File: src/rtl/cpu_run_sequencer.sv
// Run controller for a CPU core: multi-cycle core reset, enabled run, self-termination on halt/hang/timeout.
// All outputs are registered. START and ABORT act one edge after sampling. There is no backpressure.
module cpu_run_sequencer #(
  parameter int RST_CYCLES  = 2,
  parameter int MAX_CYCLES  = 1000,
  parameter int STALL_LIMIT = 16,
  parameter int CNT_W       = 32,
  parameter int PC_W        = 32
) (
  input  logic             CLK,
  input  logic             RST,
  input  logic             START,
  input  logic             ABORT,
  input  logic [PC_W-1:0]  PC_IN,
  input  logic [31:0]      INSTR_IN,
  input  logic             INSTR_VALID,
  output logic             CPU_RST,
  output logic             CPU_EN,
  output logic             DONE,
  output logic [1:0]       STATUS,
  output logic [CNT_W-1:0] CYCLES,
  output logic [7:0]       RUN_COUNT
);

  localparam int RC_W = (RST_CYCLES > 1) ? $clog2(RST_CYCLES) : 1;
  localparam int SC_W = $clog2(STALL_LIMIT + 1);

  localparam logic [RC_W-1:0]  RST_LOAD   = RC_W'(RST_CYCLES - 1);
  localparam logic [SC_W-1:0]  STALL_LAST = SC_W'(STALL_LIMIT - 1);
  localparam logic [CNT_W-1:0] CYC_LAST   = CNT_W'(MAX_CYCLES - 1);

  localparam logic [31:0] ECALL  = 32'h0000_0073;
  localparam logic [31:0] EBREAK = 32'h0010_0073;

  typedef enum logic [1:0] {
    S_IDLE  = 2'd0,
    S_RESET = 2'd1,
    S_RUN   = 2'd2,
    S_DONE  = 2'd3
  } state_t;

  state_t          state;
  logic [RC_W-1:0] rst_cnt;
  logic [SC_W-1:0] stall_cnt;
  logic [PC_W-1:0] prev_pc;

  logic first_run;
  logic pc_same;
  logic halt_hit;
  logic hang_hit;
  logic tmo_hit;
  logic go_reset;

  always_comb begin
    // The first RUN cycle has no valid previous PC to compare against.
    first_run = (CYCLES == '0);
    pc_same   = !first_run && (PC_IN == prev_pc);
    halt_hit  = INSTR_VALID && ((INSTR_IN == ECALL) || (INSTR_IN == EBREAK));
    hang_hit  = pc_same && (stall_cnt == STALL_LAST);
    tmo_hit   = (CYCLES == CYC_LAST);
    go_reset  = (((state == S_IDLE) || (state == S_DONE)) && START) ||
                ((state == S_RUN) && ABORT);
  end

  always_ff @(posedge CLK) begin
    if (RST) begin
      state     <= S_IDLE;
      rst_cnt   <= '0;
      stall_cnt <= '0;
      prev_pc   <= '0;
      CPU_RST   <= 1'b1;
      CPU_EN    <= 1'b0;
      DONE      <= 1'b0;
      STATUS    <= 2'b00;
      CYCLES    <= '0;
      RUN_COUNT <= '0;
    end else begin
      case (state)
        S_RESET: begin
          if (rst_cnt == '0) begin
            state   <= S_RUN;
            CPU_RST <= 1'b0;
            CPU_EN  <= 1'b1;
          end else begin
            rst_cnt <= rst_cnt - RC_W'(1);
          end
        end
        S_RUN: begin
          if (!ABORT) begin
            CYCLES    <= CYCLES + CNT_W'(1);
            prev_pc   <= PC_IN;
            stall_cnt <= pc_same ? stall_cnt + SC_W'(1) : '0;
            if (halt_hit || hang_hit || tmo_hit) begin
              state  <= S_DONE;
              CPU_EN <= 1'b0;
              DONE   <= 1'b1;
              STATUS <= halt_hit ? 2'b01 : (hang_hit ? 2'b10 : 2'b11);
              if (RUN_COUNT != 8'hFF) RUN_COUNT <= RUN_COUNT + 8'd1;
            end
          end
        end
        default: ;
      endcase

      // Start from IDLE/DONE and abort from RUN share the same reset-entry path.
      if (go_reset) begin
        state     <= S_RESET;
        rst_cnt   <= RST_LOAD;
        stall_cnt <= '0;
        CPU_RST   <= 1'b1;
        CPU_EN    <= 1'b0;
        DONE      <= 1'b0;
        STATUS    <= 2'b00;
        CYCLES    <= '0;
      end
    end
  end

endmodule

File: config.mk
export PLATFORM = asap7
export DESIGN_NAME = cpu_run_sequencer
export DESIGN_NICKNAME = d
export VERILOG_FILES = /design/src/rtl/cpu_run_sequencer.sv
export SDC_FILE = /design/constraint.sdc
export NUM_CORES = 1
export LEC_CHECK = 0
export ABC_AREA = 1
export BUFFER_PORTS_ARGS = -buffer_cell BUFx2_ASAP7_75t_R
export CELL_PAD_IN_SITES_DETAIL_PLACEMENT = 2
export CELL_PAD_IN_SITES_GLOBAL_PLACEMENT = 2
export CORE_MARGIN = 0.75
export CORE_UTILIZATION = 37
export CORNER = BC
export DETAILED_ROUTE_END_ITERATION = 8
export PLACE_DENSITY = 0.86
export SETUP_SLACK_MARGIN = 20.0
export SYNTH_ARGS = -nofsm -noshare
export SYNTH_HDL_FRONTEND = slang
export SYNTH_SLANG_ARGS = --single-unit
export TNS_END_PERCENT = 1
File: constraint.sdc
# times in ps, capacitances in fF
create_clock -name CLK -period 261 [get_ports CLK]
set_input_delay 39.15 -clock CLK [delete_from_list [all_inputs] [get_ports CLK]]
set_output_delay 39.15 -clock CLK [all_outputs]
set_load 5 [all_outputs]
After elaboration in Yosys (flattened, before gate mapping) --
Index checks and enable logic that the tools add are counted.
Storage, ports and cells: register bits after elaboration 85, input bits 69, output and inout bits 45, word-level logic and storage cells 70
Operators by class: $add $sub $neg 4, equality and inequality tests 15, muxes and demuxes 15, bitwise operators 2, reduce and logical (&&, ||, !) cells 23
Operators with widths (number):
- $add A32 B1 Y32 const B | 1
- $eq A32 B10 Y1 const B | 1
- $eq A32 B21 Y1 const B | 1
- $eq A32 B32 Y1 | 1
- $eq A32 B7 Y1 const B | 1
- $logic_not A32 Y1 | 1
- $reduce_and A4 Y1 | 3
- $add A8 B1 Y8 const B | 1
- $mux W1 | 8
- $mux W2 | 4
- $ne A8 B8 Y1 const B | 1
- $ne A3 B3 Y1 const B | 2
- $add A5 B1 Y5 const B | 1
- $eq A5 B4 Y1 const B | 1
- $logic_and A1 B1 Y1 | 5
- $logic_or A1 B1 Y1 | 5
- $mux W5 | 1
- $eq A2 B2 Y1 const B | 2
- $ne A2 B2 Y1 const B | 2
- $pmux W2 S2 | 1
- $reduce_and A2 Y1 | 2
- $reduce_bool A2 Y1 | 2
- $ne A3 B2 Y1 const B | 1
- $reduce_and A3 Y1 | 1
- 9 further kinds | 10

Depth between registers and ports, before layout --
Gate-level depths: netlist (run 1).
word-level depth 10, mapped depth 13, mapped depth without buffers 11

Worst setup path after synthesis (run 1) --
OpenSTA, ideal clock, no wires.
kind reg-to-reg, start point reg CYCLES[0], end point reg STATUS[1], library setup time 15.0 ps, arrival time 193.9 ps, required time 246.0 ps, setup slack 52.1 ps, stages on the path, launching flop included 12, period minus slack after synthesis 208.9 ps, path through DFFHQNx1 > NOR2x2 > AND2x4 > NAND2x2 > NOR3x1 > NAND2x1 > NAND2x2 > INVx2 > AOI21x1 > BUFx6f > NOR2x2 > OA21x2
Between the ends: longest elaborated chain between the ends 7
RTL lines:
- from (decl) | RTL line 21 | output logic [CNT_W-1:0] CYCLES,
- from (signal assigned) | RTL line 90 | CYCLES <= CYCLES + CNT_W'(1);
- $logic_not A32 Y1 | RTL line 56 | first_run = (CYCLES == '0);
- $logic_not A1 Y1 | RTL line 57 | pc_same = !first_run && (PC_IN == prev_pc);
- $logic_and A1 B1 Y1 | RTL line 57
- $logic_and A1 B1 Y1 | RTL line 59 | hang_hit = pc_same && (stall_cnt == STALL_LAST);
- $logic_or A1 B1 Y1 | RTL line 93 | if (halt_hit || hang_hit || tmo_hit) begin
- $logic_or A1 B1 Y1 (*) | RTL line 93
- $reduce_and A3 Y1 (no line) (*)
- to (signal assigned) | RTL line 97 | STATUS <= halt_hit ? 2'b01 : (hang_hit ? 2'b10 : 2'b11);
- to (decl) | RTL line 20 | output logic [1:0] STATUS,
Every way passes the cells marked *; elsewhere a longest branch is shown, timed or not. A chain may end at the register's enable or synchronous reset.

Worst setup path in the final report (run 1) --
start point reg CYCLES[16], end point reg RUN_COUNT[0]
Between the ends: longest elaborated chain between the ends 7
RTL lines:
- $logic_not A32 Y1 | RTL line 56
- $logic_not A1 Y1 | RTL line 57
- $logic_and A1 B1 Y1 | RTL line 57
- $logic_and A1 B1 Y1 | RTL line 59
- $logic_or A1 B1 Y1 | RTL line 93
- $logic_or A1 B1 Y1 (*) | RTL line 93
- $reduce_and A4 Y1 (no line) (*)
- to (signal assigned) | RTL line 98 | if (RUN_COUNT != 8'hFF) RUN_COUNT <= RUN_COUNT + 8'd1;
- to (decl) | RTL line 22 | output logic [7:0] RUN_COUNT
Marked as above.

==> results by group, run 1 <==
Place
  • Final weighted congestion of routability-driven global placement: 0.537
  • Placed Instance Area: 94.2 µm²
  • DP Worst Slack: 24.2 ps
  • Count of input and output buffers: between 100 and 150
  • Detailed placement HPWL: 1580 µm

Clocking
  • TritonCTS clock tree: built
  • Maximum clock path buffer count: 2
  • CTS Buf Count: 9
  • Post-CTS Hold Buffers: 0
  • Depth of the CTS H-tree: 3
  • Worst skew pair latency: approximately 51 ps
  • Clock transition time at the flip-flop clock pins of the worst setup and hold paths: ~24 ps
  • Clock root cell: BUFx4_ASAP7_75t_R
  • Clock tree sinks: 85

Worst setup path
  • Worst path arrival time: between 200 and 300 ps
  • Reg-to-reg slack, setup: slightly below 30 ps
  • Worst r2r src: CYCLES[16]$_SDFFE_PP0P_
  • Critical setup path kind: reg2reg
  • Number of buffers and inverters on the critical path: 2
  • Logic depth of the worst setup path including buffers: 12
  • Kind of cell adding the most delay to the critical path: simple AND/OR/NAND/NOR gates
  • Endpoint of the most critical register-to-register path: RUN_COUNT[0]$_SDFFE_PP0P_
  • Delay contributed by the slowest stage of the critical path: 56 ps
  • Start point of the critical path: CYCLES[16]$_SDFFE_PP0P_
  • Critical-path maximum fanout: 8
  • Crit path launch type: flop
  • Timing endpoint of the critical path: RUN_COUNT[0]$_SDFFE_PP0P_
  • Endpoint type of the worst setup path: flop
  • Worst reg-to-reg path cell count: 12
  • CP cell instances: NAND2x1, NOR2x1, NAND2x1, NOR2x2, NAND2x2, INVx1, NOR2x1, NAND3x1, AOI21x1, BUFx6f, NAND3x1, AOI21x1
  • Data required time of the worst path: between 200 and 300 ps
  • CP max-delay cell: DFFHQNx2_ASAP7_75t_R

Power and ir drop
  • Sequential fraction of design power: just under 50%
  • Maximum vdd ir drop: roughly 0.0040 V
  • Internal: 767 µW
  • Fraction of power consumed by the clock network: about a third
  • Total power divided by cell area: ~11000 mW/mm²
  • Logic pwr share: 17.5%
  • Leakage power: 0.0638 µW
  • Switching part of the total power: 28.8%
  • Switching power summed over all nets: 310 µW

STA
  • Worst Tran Pin Value: 83.0 ps
  • Highest clock rate: roughly 4300 MHz
  • Final hold viol count: 0
  • Worst slack on hold paths: 9.69 ps
  • Max-slew violation count: 0
  • Sum of negative setup slack: 0 ps
  • Final WS setup: 29.1 ps
  • Ratio of final minimum period to clock period: 88.9%
  • Unrepaired setup endpoints after global routing: false
  • Count of endpoints failing setup in the final report: 0
  • Minimum clock period: 232 ps
  • Max transition margin: approximately 74%
  • Skew final: slightly below 5 ps

Logic synthesis
  • Proportion of netlist area held by the largest area contributor: 29.3%
  • Share of synthesized registers carrying an async set or reset: 0%
  • Mean cell area of the mapped netlist: between 0.1 and 0.15 µm²
  • Register bit count reported by yosys: 85
  • Combined area of all synthesized cells: roughly 85 µm²
  • Synthesized instance count: 672
  • Unique cell type count in the Yosys netlist: 39
  • Synthesis Warnings: 1
  • Synth area leader: DFFHQNx1_ASAP7_75t_R
  • Syn Nets: 741
  • Main area contributors after synthesis: DFFHQNx1_ASAP7_75t_R, NAND2x1_ASAP7_75t_R, NOR2x1_ASAP7_75t_R, OA211x2_ASAP7_75t_R, XNOR2x2_ASAP7_75t_R
  • Share of synthesized area occupied by flip-flops and latches: between 20% and 30%
  • Most used flip-flop cell after synthesis: DFFHQNx1_ASAP7_75t_R

Finish
  • Fin area: 97.1 µm²
  • Final net count: roughly 850
  • Area of all sequential standard cells: between 20 and 25 µm²
  • Fraction of final layout cells sized beyond drive strength 1: between 40 and 50%
  • # fillers: 1422
  • Antenna Cells: 0
  • P&R area growth vs syn: 14.9%
  • Area occupied by multi-input gates: 53.2 µm²

Min path
  • Startpoint of the most critical hold path: PC_IN[24]
  • Hold Crit Class: in2reg
  • Worst Hold Depth: 2

Die
  • Die boundary height: 16.6 µm
  • Placement Rows: 55
  • Horiz. Die Dim: 16.6 µm
  • Initial standard-cell utilization of the core: 37.8%
  • Die area: between 200 and 300 µm²
  • Io pins: 114
  • Area of the core: 224 µm²

Job
  • Maximum capacitance violations: 0

Detailed routing
  • Vias/cell: 6.76
  • Total wire length after detailed routing: 1960 µm
  • TritonRoute pass-1 iters: 4
  • Total routed wire length on the M2 layer: 743 µm
  • DR top layer: M5
  • Via total after detailed routing: 6078
  • Routed length on M3: 1040 µm
  • Amount of wire on M4 after detailed routing: 103 µm
  • Number of nets still failing antenna checks after routing: 0
  • Average wire per cell in the routed design: 2.18 µm
  • Violation count after the first detailed-routing iteration: 73
  • DR DRC count: 0

Status
  • Run status: complete, no violations

GRT
  • GRT Overall Usage: 8.62%
  • Wire length of the first global-routing pass: 3120 µm
  • Largest net degree at the start of global routing: 35
  • Global-route congestion overflow total: 0
  • Via count of the first global-routing pass: 6362
## worst min-delay path by stage
| stage | to | slack, ps |
|---|---|---|
| 2_1_floorplan | stall_cnt[3]$_SDFFE_PP0P_ | 44 |
| 3_3_place_gp | CPU_EN$_SDFFE_PP0P_ | 44 |
| 3_5_place_dp | CPU_EN$_SDFFE_PP0P_ | 45 |
| 4_1_cts | prev_pc[29]$_SDFFE_PP0P_ | 8 |
| 5_1_grt | prev_pc[24]$_SDFFE_PP0P_ | 7 |
| 6_report | prev_pc[24]$_SDFFE_PP0P_ | 10 |
## through the flow
step	instances	utilization, %	total power [µW]
2_1_floorplan	672	-	683
3_3_place_gp	879	42.1	723
3_5_place_dp	879	42.1	727
4_1_cts	894	43.1	1080
5_1_grt	899	43.4	1100
6_report	899	43.4	1080
## worst reg2reg max path: cells and delay by family (launching register included)
family	cells	stage delay, ps
compound gates	2	31
buf+inv	2	31
flops	1	56
simple gates	8	102
## sequential cells by signal, summed over array words and instances, names as in the netlist, 2 cells and up
name	cells
STATUS	2
RUN_COUNT	8
CYCLES	32
stall_cnt	5
prev_pc	32
state	2
## cells in the mapped netlist, types with 3 or more instances
| library cell | count |
|---|---|
| OR4x1_ASAP7_75t_R | 23 |
| OAI21x1_ASAP7_75t_R | 18 |
| XNOR2x1_ASAP7_75t_R | 5 |
| AND4x1_ASAP7_75t_R | 18 |
| OA21x2_ASAP7_75t_R | 17 |
| BUFx2_ASAP7_75t_R | 13 |
| INVx1_ASAP7_75t_R | 71 |
| AND2x4_ASAP7_75t_R | 3 |
| AO21x1_ASAP7_75t_R | 13 |
| AND3x2_ASAP7_75t_R | 3 |
| NOR2x1_ASAP7_75t_R | 63 |
| NOR2x2_ASAP7_75t_R | 20 |
| NAND3x1_ASAP7_75t_R | 17 |
| NOR3x1_ASAP7_75t_R | 5 |
| OA211x2_ASAP7_75t_R | 33 |
| NAND2x2_ASAP7_75t_R | 20 |
| BUFx3_ASAP7_75t_R | 3 |
| XNOR2x2_ASAP7_75t_R | 23 |
| AND2x2_ASAP7_75t_R | 25 |
| INVx2_ASAP7_75t_R | 10 |
| AOI21x1_ASAP7_75t_R | 22 |
| AND3x1_ASAP7_75t_R | 30 |
| AND5x1_ASAP7_75t_R | 3 |
| NAND2x1_ASAP7_75t_R | 85 |
| AOI211x1_ASAP7_75t_R | 4 |
| XOR2x2_ASAP7_75t_R | 14 |
| OR2x2_ASAP7_75t_R | 3 |
| DFFHQNx1_ASAP7_75t_R | 85 |
| BUFx6f_ASAP7_75t_R | 9 |
## cell usage in the layout (no fill, tap or decap), types with 22 or more instances in the layout
| cell | count |
|---|---|
| AND2x2_ASAP7_75t_R | 25 |
| AND3x1_ASAP7_75t_R | 30 |
| AOI21x1_ASAP7_75t_R | 22 |
| BUFx2_ASAP7_75t_R | 112 |
| DFFHQNx1_ASAP7_75t_R | 72 |
| INVx1_ASAP7_75t_R | 71 |
| NAND2x1_ASAP7_75t_R | 85 |
| NOR2x1_ASAP7_75t_R | 63 |
| OA211x2_ASAP7_75t_R | 33 |
| OR4x1_ASAP7_75t_R | 23 |
| XNOR2x2_ASAP7_75t_R | 23 |
## routing by layer
metal,GRT usage [%],vias up
M2,17.7,3328
M3,19.1,227
M6,0,0
M4,2.27,90
M7,0,-
M1,-,2433
M5,2.51,0
## final cells by class
type	count	area share (%)
Clock buffer	11	1.64
Timing Repair Buffer	128	9.91
Tap cell	110	3.30
Inverter	83	3.95
Sequential cell	85	25.7
Clock inverter	4	0.675
Multi-Input combinational cell	478	54.8
## power groups by stage
stage / logic (µW) / clock network (µW) / registers (µW)
CTS: 190 / 376 / 518
finish: 188 / 371 / 518
detailed placement: 188 / 0 / 539
global placement: 185 / 0 / 538
global route: 197 / 388 / 519
floorplan: 145 / 0 / 537
## logic make-up after synthesis
group | share of synthesized area (%)
and+or+nand+nor | 40.0
xor gates and xnor gates | 8.06
buffers and inverters | 7.66
AOI/OAI and AO/OA | 14.8
DFF | 29.3
adders and majority gates | 0.155
## repair_timing
action,CTS,global route
setup buffers,0,5
resized for setup,1,14
pin swaps,0,1
setup endpoints to repair,7,8
No activity file was read; power rests on OpenSTA's default activity.
==> run 2: changes to the inputs <==
- ABC_AREA: 1 -> not set
- CORE_UTILIZATION: 37 -> 35
- PLACE_DENSITY: 0.86 -> 0.84
- TNS_END_PERCENT: 1 -> not set
==> run 2 against run 1 <==
  * Utilization up 1.3 points
  * Largest power group unchanged
  * Wire length down 27%
  * Largest cell class unchanged
  * Setup slack lost 22 ps
  * Critical path depth decreased by 5
  * Combinational power shrank 29%
  * Total power is 4.4% lower
  * Critical endpoint is now CYCLES[28]$_SDFFE_PP0P_
  * Design area decreased by 18%
==> results by group, run 2 <==
STA
  • Worst slack on hold paths: 9.86 ps (+0.170 ps)
  • Worst Tran Pin Value: 140 ps (+57.3 ps)
  • Highest clock rate: 3930 MHz (-8.7%)
  • Final hold viol count: 0 (unchanged)
  • Minimum clock period: 254 ps (+22.2 ps)
  • Count of endpoints failing setup in the final report: 0 (unchanged)
  • Ratio of final minimum period to clock period: 97.4% (+8.5 points)
  • Max-slew violation count: 0 (unchanged)
  • Unrepaired setup endpoints after global routing: true
  • Max transition margin: 56.2% (-18 points)
  • Skew final: 3.53 ps (-1.39 ps)
  • Final WS setup: 6.84 ps (-22.2 ps)

Finish
  • Fraction of final layout cells sized beyond drive strength 1: 51.2% (+8.7 points)
  • Largest regs: CYCLES x32, prev_pc x32, RUN_COUNT x8
  • Antenna Cells: 0 (unchanged)
  • P&R area growth vs syn: 25.2%
  • Most frequent standard cell in the layout excluding fill and tap cells: BUFx2_ASAP7_75t_R
  • Commonest cells after routing, fill and taps aside: BUFx2_ASAP7_75t_R, DFFHQNx1_ASAP7_75t_R, INVx1_ASAP7_75t_R
  • Final cell count without fillers: 721 (-20%)
  • Final net count: 687 (-20%)
  • # fillers: 1118 (-21%)

Logic synthesis
  • Synthesized instance count: 471 (-30%)
  • Unique cell type count in the Yosys netlist: 35 (-10%)
  • Register bit count reported by yosys: 85 (unchanged)
  • Most used flip-flop cell after synthesis: DFFHQNx1_ASAP7_75t_R
  • Combined area of all synthesized cells: 63.3 µm² (-25%)
  • Synth area leader: DFFHQNx1_ASAP7_75t_R
  • Share of synthesized area occupied by flip-flops and latches: 39.2% (+9.8 points)
  • Share of synthesized registers carrying an async set or reset: 0% (unchanged)
  • Mean cell area of the mapped netlist: 0.134 µm² (+6.8%)
  • Synthesis Warnings: 1 (unchanged)
  • Proportion of netlist area held by the largest area contributor: 39.2% (+9.8 points)
  • Top cells by instance count after synthesis: DFFHQNx1_ASAP7_75t_R, INVx1_ASAP7_75t_R, NAND2x1_ASAP7_75t_R, OA211x2_ASAP7_75t_R, XOR2x2_ASAP7_75t_R
  • Main area contributors after synthesis: DFFHQNx1_ASAP7_75t_R, XOR2x2_ASAP7_75t_R, NAND2x1_ASAP7_75t_R, OA211x2_ASAP7_75t_R, XNOR2x2_ASAP7_75t_R
  • Syn Nets: 540 (-27%)
  • Cell with the most instances after synthesis: DFFHQNx1_ASAP7_75t_R

Clocking
  • Clock transition time at the flip-flop clock pins of the worst setup and hold paths: 21 ps (-3 ps)
  • TritonCTS clock tree: built
  • CTS Buf Count: 9 (unchanged)
  • Worst skew pair latency: 49 ps (-2 ps)
  • Clock root cell: BUFx4_ASAP7_75t_R
  • Maximum clock path buffer count: 2 (unchanged)
  • Clock tree sinks: 85 (unchanged)
  • Depth of the CTS H-tree: 3 (unchanged)

GRT
  • Wire length of the first global-routing pass: 2320 µm (-25%)
  • GRT Overall Usage: 7.96% (-0.66 points)
  • Largest net degree at the start of global routing: 67 (+91%)
  • Global-route congestion overflow total: 0 (unchanged)
  • Via count of the first global-routing pass: 4900 (-23%)

Job
  • Maximum capacitance violations: 0 (unchanged)

Min path
  • Hold Crit Class: in2reg

Detailed routing
  • DR DRC count: 0 (unchanged)
  • Via total after detailed routing: 4667 (-23%)
  • Vias/cell: 6.47 (-4.3%)
  • Total wire length after detailed routing: 1430 µm (-27%)
  • Number of nets still failing antenna checks after routing: 0 (unchanged)
  • TritonRoute pass-1 iters: 3 (-1)
  • Violation count after the first detailed-routing iteration: 122 (+67%)
  • Average wire per cell in the routed design: 1.98 µm (-9.1%)

Worst setup path
  • Crit path launch type: flop
  • Number of buffers and inverters on the critical path: 0 (-2)
  • Endpoint type of the worst setup path: flop
  • CP cell instances: OR3x1, OR5x2, OR5x1, OR3x2, OR3x4, XNOR2x2, AND2x2
  • Critical setup path kind: reg2reg
  • Data required time of the worst path: 302 ps (+2 ps)
  • CP max-delay cell: DFFHQNx1_ASAP7_75t_R
  • Worst path arrival time: 295 ps (+24 ps)
  • Critical-path maximum fanout: 5 (-3)
  • Delay contributed by the slowest stage of the critical path: 40 ps (-16 ps)
  • Kind of cell adding the most delay to the critical path: simple AND/OR/NAND/NOR gates

Die
  • Placement Rows: 49 (-11%)
  • Horiz. Die Dim: 14.9 µm (-10%)
  • Die area: 223 µm² (-19%)
  • Die boundary height: 14.9 µm (-10%)
  • Initial standard-cell utilization of the core: 35.7% (-2.1 points)
  • Area of the core: 177 µm² (-21%)
  • Io pins: 114 (unchanged)

Place
  • Placed Cells incl. Taps: 688 (-22%)
  • Count of input and output buffers: 112 (unchanged)
  • Final weighted congestion of routability-driven global placement: 0.537 (about the same)
  • Detailed placement HPWL: 1090 µm (-31%)
  • DP Worst Slack: -11.6 ps (-35.8 ps)

Power and ir drop
  • Maximum vdd ir drop: 0.00373 V (-6.7%)
  • Leakage power: 0.0576 µW (-9.8%)
  • Total power divided by cell area: 13000 mW/mm² (+17%)
  • Overall Power: 1030 µW (-4.4%)

Status
  • Run status: complete, no violations
run 2: power breakdown:
part | switching, µW | internal (µW)
clock network | 173 | 205
registers | 10.1 | 509
logic | 57.5 | 75.2
run 2: layout make-up:
class | count | area (µm²) | share of cell area [%]
Timing Repair Buffer | 159 | 12.6 | 15.8
Sequential cell | 85 | 24.8 | 31.3
Tap cell | 98 | 2.86 | 3.61
Multi-Input combinational cell | 308 | 34.5 | 43.5
Inverter | 55 | 2.41 | 3.04
Clock buffer | 15 | 2.08 | 2.63
Clock inverter | 1 | 0.0729 | 0.0920
run 2: path summary, 6_finish.rpt:
kind / startpoint / endpoint / slack, ps / depth (start not counted)
max: CYCLES[0]$_SDFFE_PP0P_ / CYCLES[28]$_SDFFE_PP0P_ / 7 / 7
min: PC_IN[13] / prev_pc[13]$_SDFFE_PP0P_ / 10 / 2
max reg2reg: CYCLES[0]$_SDFFE_PP0P_ / CYCLES[28]$_SDFFE_PP0P_ / 7 / 7
min reg2reg: DONE$_SDFFE_PP0P_ / DONE$_SDFFE_PP0P_ / 37 / 1
run 2: kinds of logic after synthesis:
logic type / count (synthesis) / synth area share (%)
AND/OR/NAND/NOR: 189 / 29.0
flip-flops: 85 / 39.2
buffers and inverters: 79 / 6.91
AO/OA/AOI/OAI: 70 / 12.7
XOR/XNOR: 48 / 12.2
run 2: through the flow:
stage | cell area [µm²] | util, % | setup TNS [ps]
after detailed placement | 75.3 | 42.5 | -53.5
after global routing | 79.2 | 44.7 | 0
after CTS | 78.0 | 44.0 | 0
after global placement | 75.3 | 42.5 | -48.6
after floorplan | 63.5 | - | -159
final | 79.2 | 44.7 | 0
run 2: what timing repair did:
action,CTS,global route
hold buffers,0,1
gates cloned,1,0
setup endpoints to repair,13,18
resized for setup,2,4
pin swaps,4,10
setup buffers,4,11
endpoints found under the hold margin,0,1
run 2: routing by layer:
layer	GRT usage, %	routed length (µm)
M7	0	0
M6	0	0
M5	2.98	67
M4	2.91	84
M3	16.5	712
M2	16.3	564
==> run 3: changes to the inputs <==
- BUFFER_PORTS_ARGS: -buffer_cell BUFx2_ASAP7_75t_R -> not set
- CORE_UTILIZATION: 35 -> 40
- DONT_BUFFER_PORTS: not set -> 1
==> run 3 against run 2 <==
  * Final cell count shrank 12%
  * First-iteration DRC count shrank 6.6%
  * Maximum frequency grew 2.1%
  * Total power shrank 5.2%
  * Wire length grew 4.3%
  * Clock power shrank 11%
  * Flip-flop and latch count is the same
  * Design area shrank 7.8%
  * Critical path type unchanged
  * Non-clock buffer count shrank 77
  * Combinational power shrank 9.8%
  * Hold slack lost 1.7 ps
  * Die area shrank 11%
==> results by group, run 3 (synthesis gave the netlist of run 2 again) <==
Status
  • Run status: complete, no violations

Clocking
  • Maximum clock path buffer count: 2 (unchanged)
  • TritonCTS clock tree: built
  • Clock transition time at the flip-flop clock pins of the worst setup and hold paths: 21 ps (about the same)
  • Depth of the CTS H-tree: 3 (unchanged)
  • Clock root cell: BUFx4_ASAP7_75t_R
  • Clock tree sinks: 85 (unchanged)
  • CTS Buf Count: 9 (unchanged)
  • Worst skew pair latency: 49 ps (about the same)

STA
  • Final hold viol count: 0 (unchanged)
  • Count of endpoints failing setup in the final report: 0 (unchanged)
  • Final WS setup: 12.0 ps (+5.17 ps)
  • Worst Tran Pin Value: 128 ps (-12.0 ps)
  • Highest clock rate: 4020 MHz (+2.1%)
  • Max transition margin: 59.9% (+3.7 points)
  • Unrepaired setup endpoints after global routing: true
  • Minimum clock period: 249 ps (-5.17 ps)
  • Skew final: 4.13 ps (+0.605 ps)
  • Max-slew violation count: 0 (unchanged)
  • Ratio of final minimum period to clock period: 95.4% (-2.0 points)

Place
  • Final weighted congestion of routability-driven global placement: 0.544 (+1.4%)
  • Detailed placement HPWL: 1020 µm (-6.6%)
  • Count of input and output buffers: 0 (-100%)
  • Placed Cells incl. Taps: 569 (-17%)
  • DP Worst Slack: 0.331 ps (+11.9 ps)

Worst setup path
  • Critical setup path kind: reg2reg
  • Most used cell, CP: OR5x1_ASAP7_75t_R
  • Reg-to-reg slack, setup: 12 ps (+5 ps)
  • Kind of cell adding the most delay to the critical path: simple AND/OR/NAND/NOR gates
  • Crit path launch type: flop
  • Critical-path maximum fanout: 8 (+3)
  • Delay contributed by the slowest stage of the critical path: 52 ps (+12 ps)
  • Data required time of the worst path: 303 ps (about the same)
  • Worst path arrival time: 291 ps (-4 ps)
  • CP max-delay cell: DFFHQNx1_ASAP7_75t_R
  • Number of buffers and inverters on the critical path: 0 (unchanged)
  • Endpoint type of the worst setup path: flop
  • CP cell instances: OR5x1, OR5x1, OR3x2, OR3x4, XNOR2x2, AND2x2

Die
  • Die boundary height: 14.1 µm (-5.8%)
  • Die area: 198 µm² (-11%)
  • Placement Rows: 46 (-6.1%)
  • Initial standard-cell utilization of the core: 40.7% (+5.0 points)
  • Horiz. Die Dim: 14.1 µm (-5.8%)
  • Area of the core: 156 µm² (-12%)
  • Io pins: 114 (unchanged)

Finish
  • Commonest cells after routing, fill and taps aside: DFFHQNx1_ASAP7_75t_R, INVx1_ASAP7_75t_R, NAND2x1_ASAP7_75t_R
  • Largest regs: CYCLES x32, prev_pc x32, RUN_COUNT x8
  • Most frequent standard cell in the layout excluding fill and tap cells: DFFHQNx1_ASAP7_75t_R
  • P&R area growth vs syn: 15.5%
  • Antenna Cells: 0 (unchanged)
  • Final cell count without fillers: 637 (-12%)
  • Fraction of final layout cells sized beyond drive strength 1: 44.6% (-6.6 points)
  • Final net count: 609 (-11%)

Power and ir drop
  • Switching part of the total power: 24.4% (+1.1 points)
  • Maximum vdd ir drop: 0.00363 V (-2.6%)
  • Leakage power: 0.0526 µW (-8.7%)
  • Total power divided by cell area: 13400 mW/mm² (+2.8%)
  • Logic pwr share: 12.3% (-0.6 points)
  • Fraction of power consumed by the clock network: 34.6% (-2.1 points)
  • Internal: 738 µW (-6.6%)
  • Overall Power: 977 µW (-5.2%)
  • Switching power summed over all nets: 239 µW (-0.94%)
  • Sequential fraction of design power: 53.2% (+2.8 points)

Detailed routing
  • Vias/cell: 6.93 (+7.1%)
  • Via total after detailed routing: 4416 (-5.4%)
  • Average wire per cell in the routed design: 2.34 µm (+18%)
  • Number of nets still failing antenna checks after routing: 0 (unchanged)
  • Total wire length after detailed routing: 1490 µm (+4.3%)
  • Violation count after the first detailed-routing iteration: 114 (-6.6%)
  • TritonRoute pass-1 iters: 4 (+1)
  • DR DRC count: 0 (unchanged)

GRT
  • GRT Overall Usage: 9.16% (+1.2 points)
  • Largest net degree at the start of global routing: 67 (unchanged)
  • Wire length of the first global-routing pass: 2270 µm (-2.2%)
  • Via count of the first global-routing pass: 4586 (-6.4%)
  • Global-route congestion overflow total: 0 (unchanged)

Job
  • Maximum capacitance violations: 0 (unchanged)

Min path
  • Hold Crit Class: in2reg
==> run 3: cell type report <==
cell class | instances | area, µm²
Multi-Input combinational cell | 307 | 34.4
Clock inverter | 2 | 0.146
Sequential cell | 85 | 24.8
Clock buffer | 14 | 1.69
Timing Repair Buffer | 82 | 6.91
Fill cell | 970 | 82.5
Inverter | 55 | 2.41
Tap cell | 92 | 2.68
==> run 3: what timing repair did <==
item	4_1_cts	5_1_grt
endpoints found under the hold margin	36	0
pin swaps	12	9
hold buffers	34	0
endpoints found under the setup margin	15	20
gates resized for setup	3	3
setup buffers	9	9
==> run 3: metal layers <==
metal | routed length (µm) | GRT usage, % | vias up | part of all wire, %
M7 | 0 | 0 | - | 0
M1 | - | - | 1748 | -
M3 | 741 | 19.4 | 196 | 50
M4 | 110 | 3.15 | 87 | 7.4
M2 | 551 | 18.3 | 2385 | 37
M5 | 88 | 3.61 | 0 | 5.9
M6 | 0 | 0 | 0 | 0
==> run 3: worst paths after layout <==
check                                             from                        to  cells past startpoint
worst min register to register  STATUS[0]$_SDFFE_PP0P_    STATUS[0]$_SDFFE_PP0P_                      1
worst min-delay path                         PC_IN[11]  prev_pc[11]$_SDFFE_PP0P_                      2
worst max-delay path            CYCLES[6]$_SDFFE_PP0P_   CYCLES[26]$_SDFFE_PP0P_                      6
worst max register to register  CYCLES[6]$_SDFFE_PP0P_   CYCLES[26]$_SDFFE_PP0P_                      6
==> run 3: power groups by stage <==
| stage | clock network, µW | logic [µW] | registers [µW] |
|---|---|---|---|
| global placement | 0 | 99.5 | 539 |
| global route | 354 | 125 | 520 |
| finish | 338 | 120 | 519 |
| floorplan | 0 | 93.8 | 538 |
| detailed placement | 0 | 101 | 539 |
| CTS | 341 | 116 | 520 |
==> run 3: stage by stage <==
stage               TNS, ps  hold slack (ps)  util [%]  instance area, µm²
global placement          0             34.6      43.0                66.9
floorplan              -159             35.1         -                63.5
global route              0             4.85      47.0                73.1
finish                    0             8.12      47.0                73.1
detailed placement        0             34.6      43.0                66.9
CTS                       0             6.58      46.4                72.1
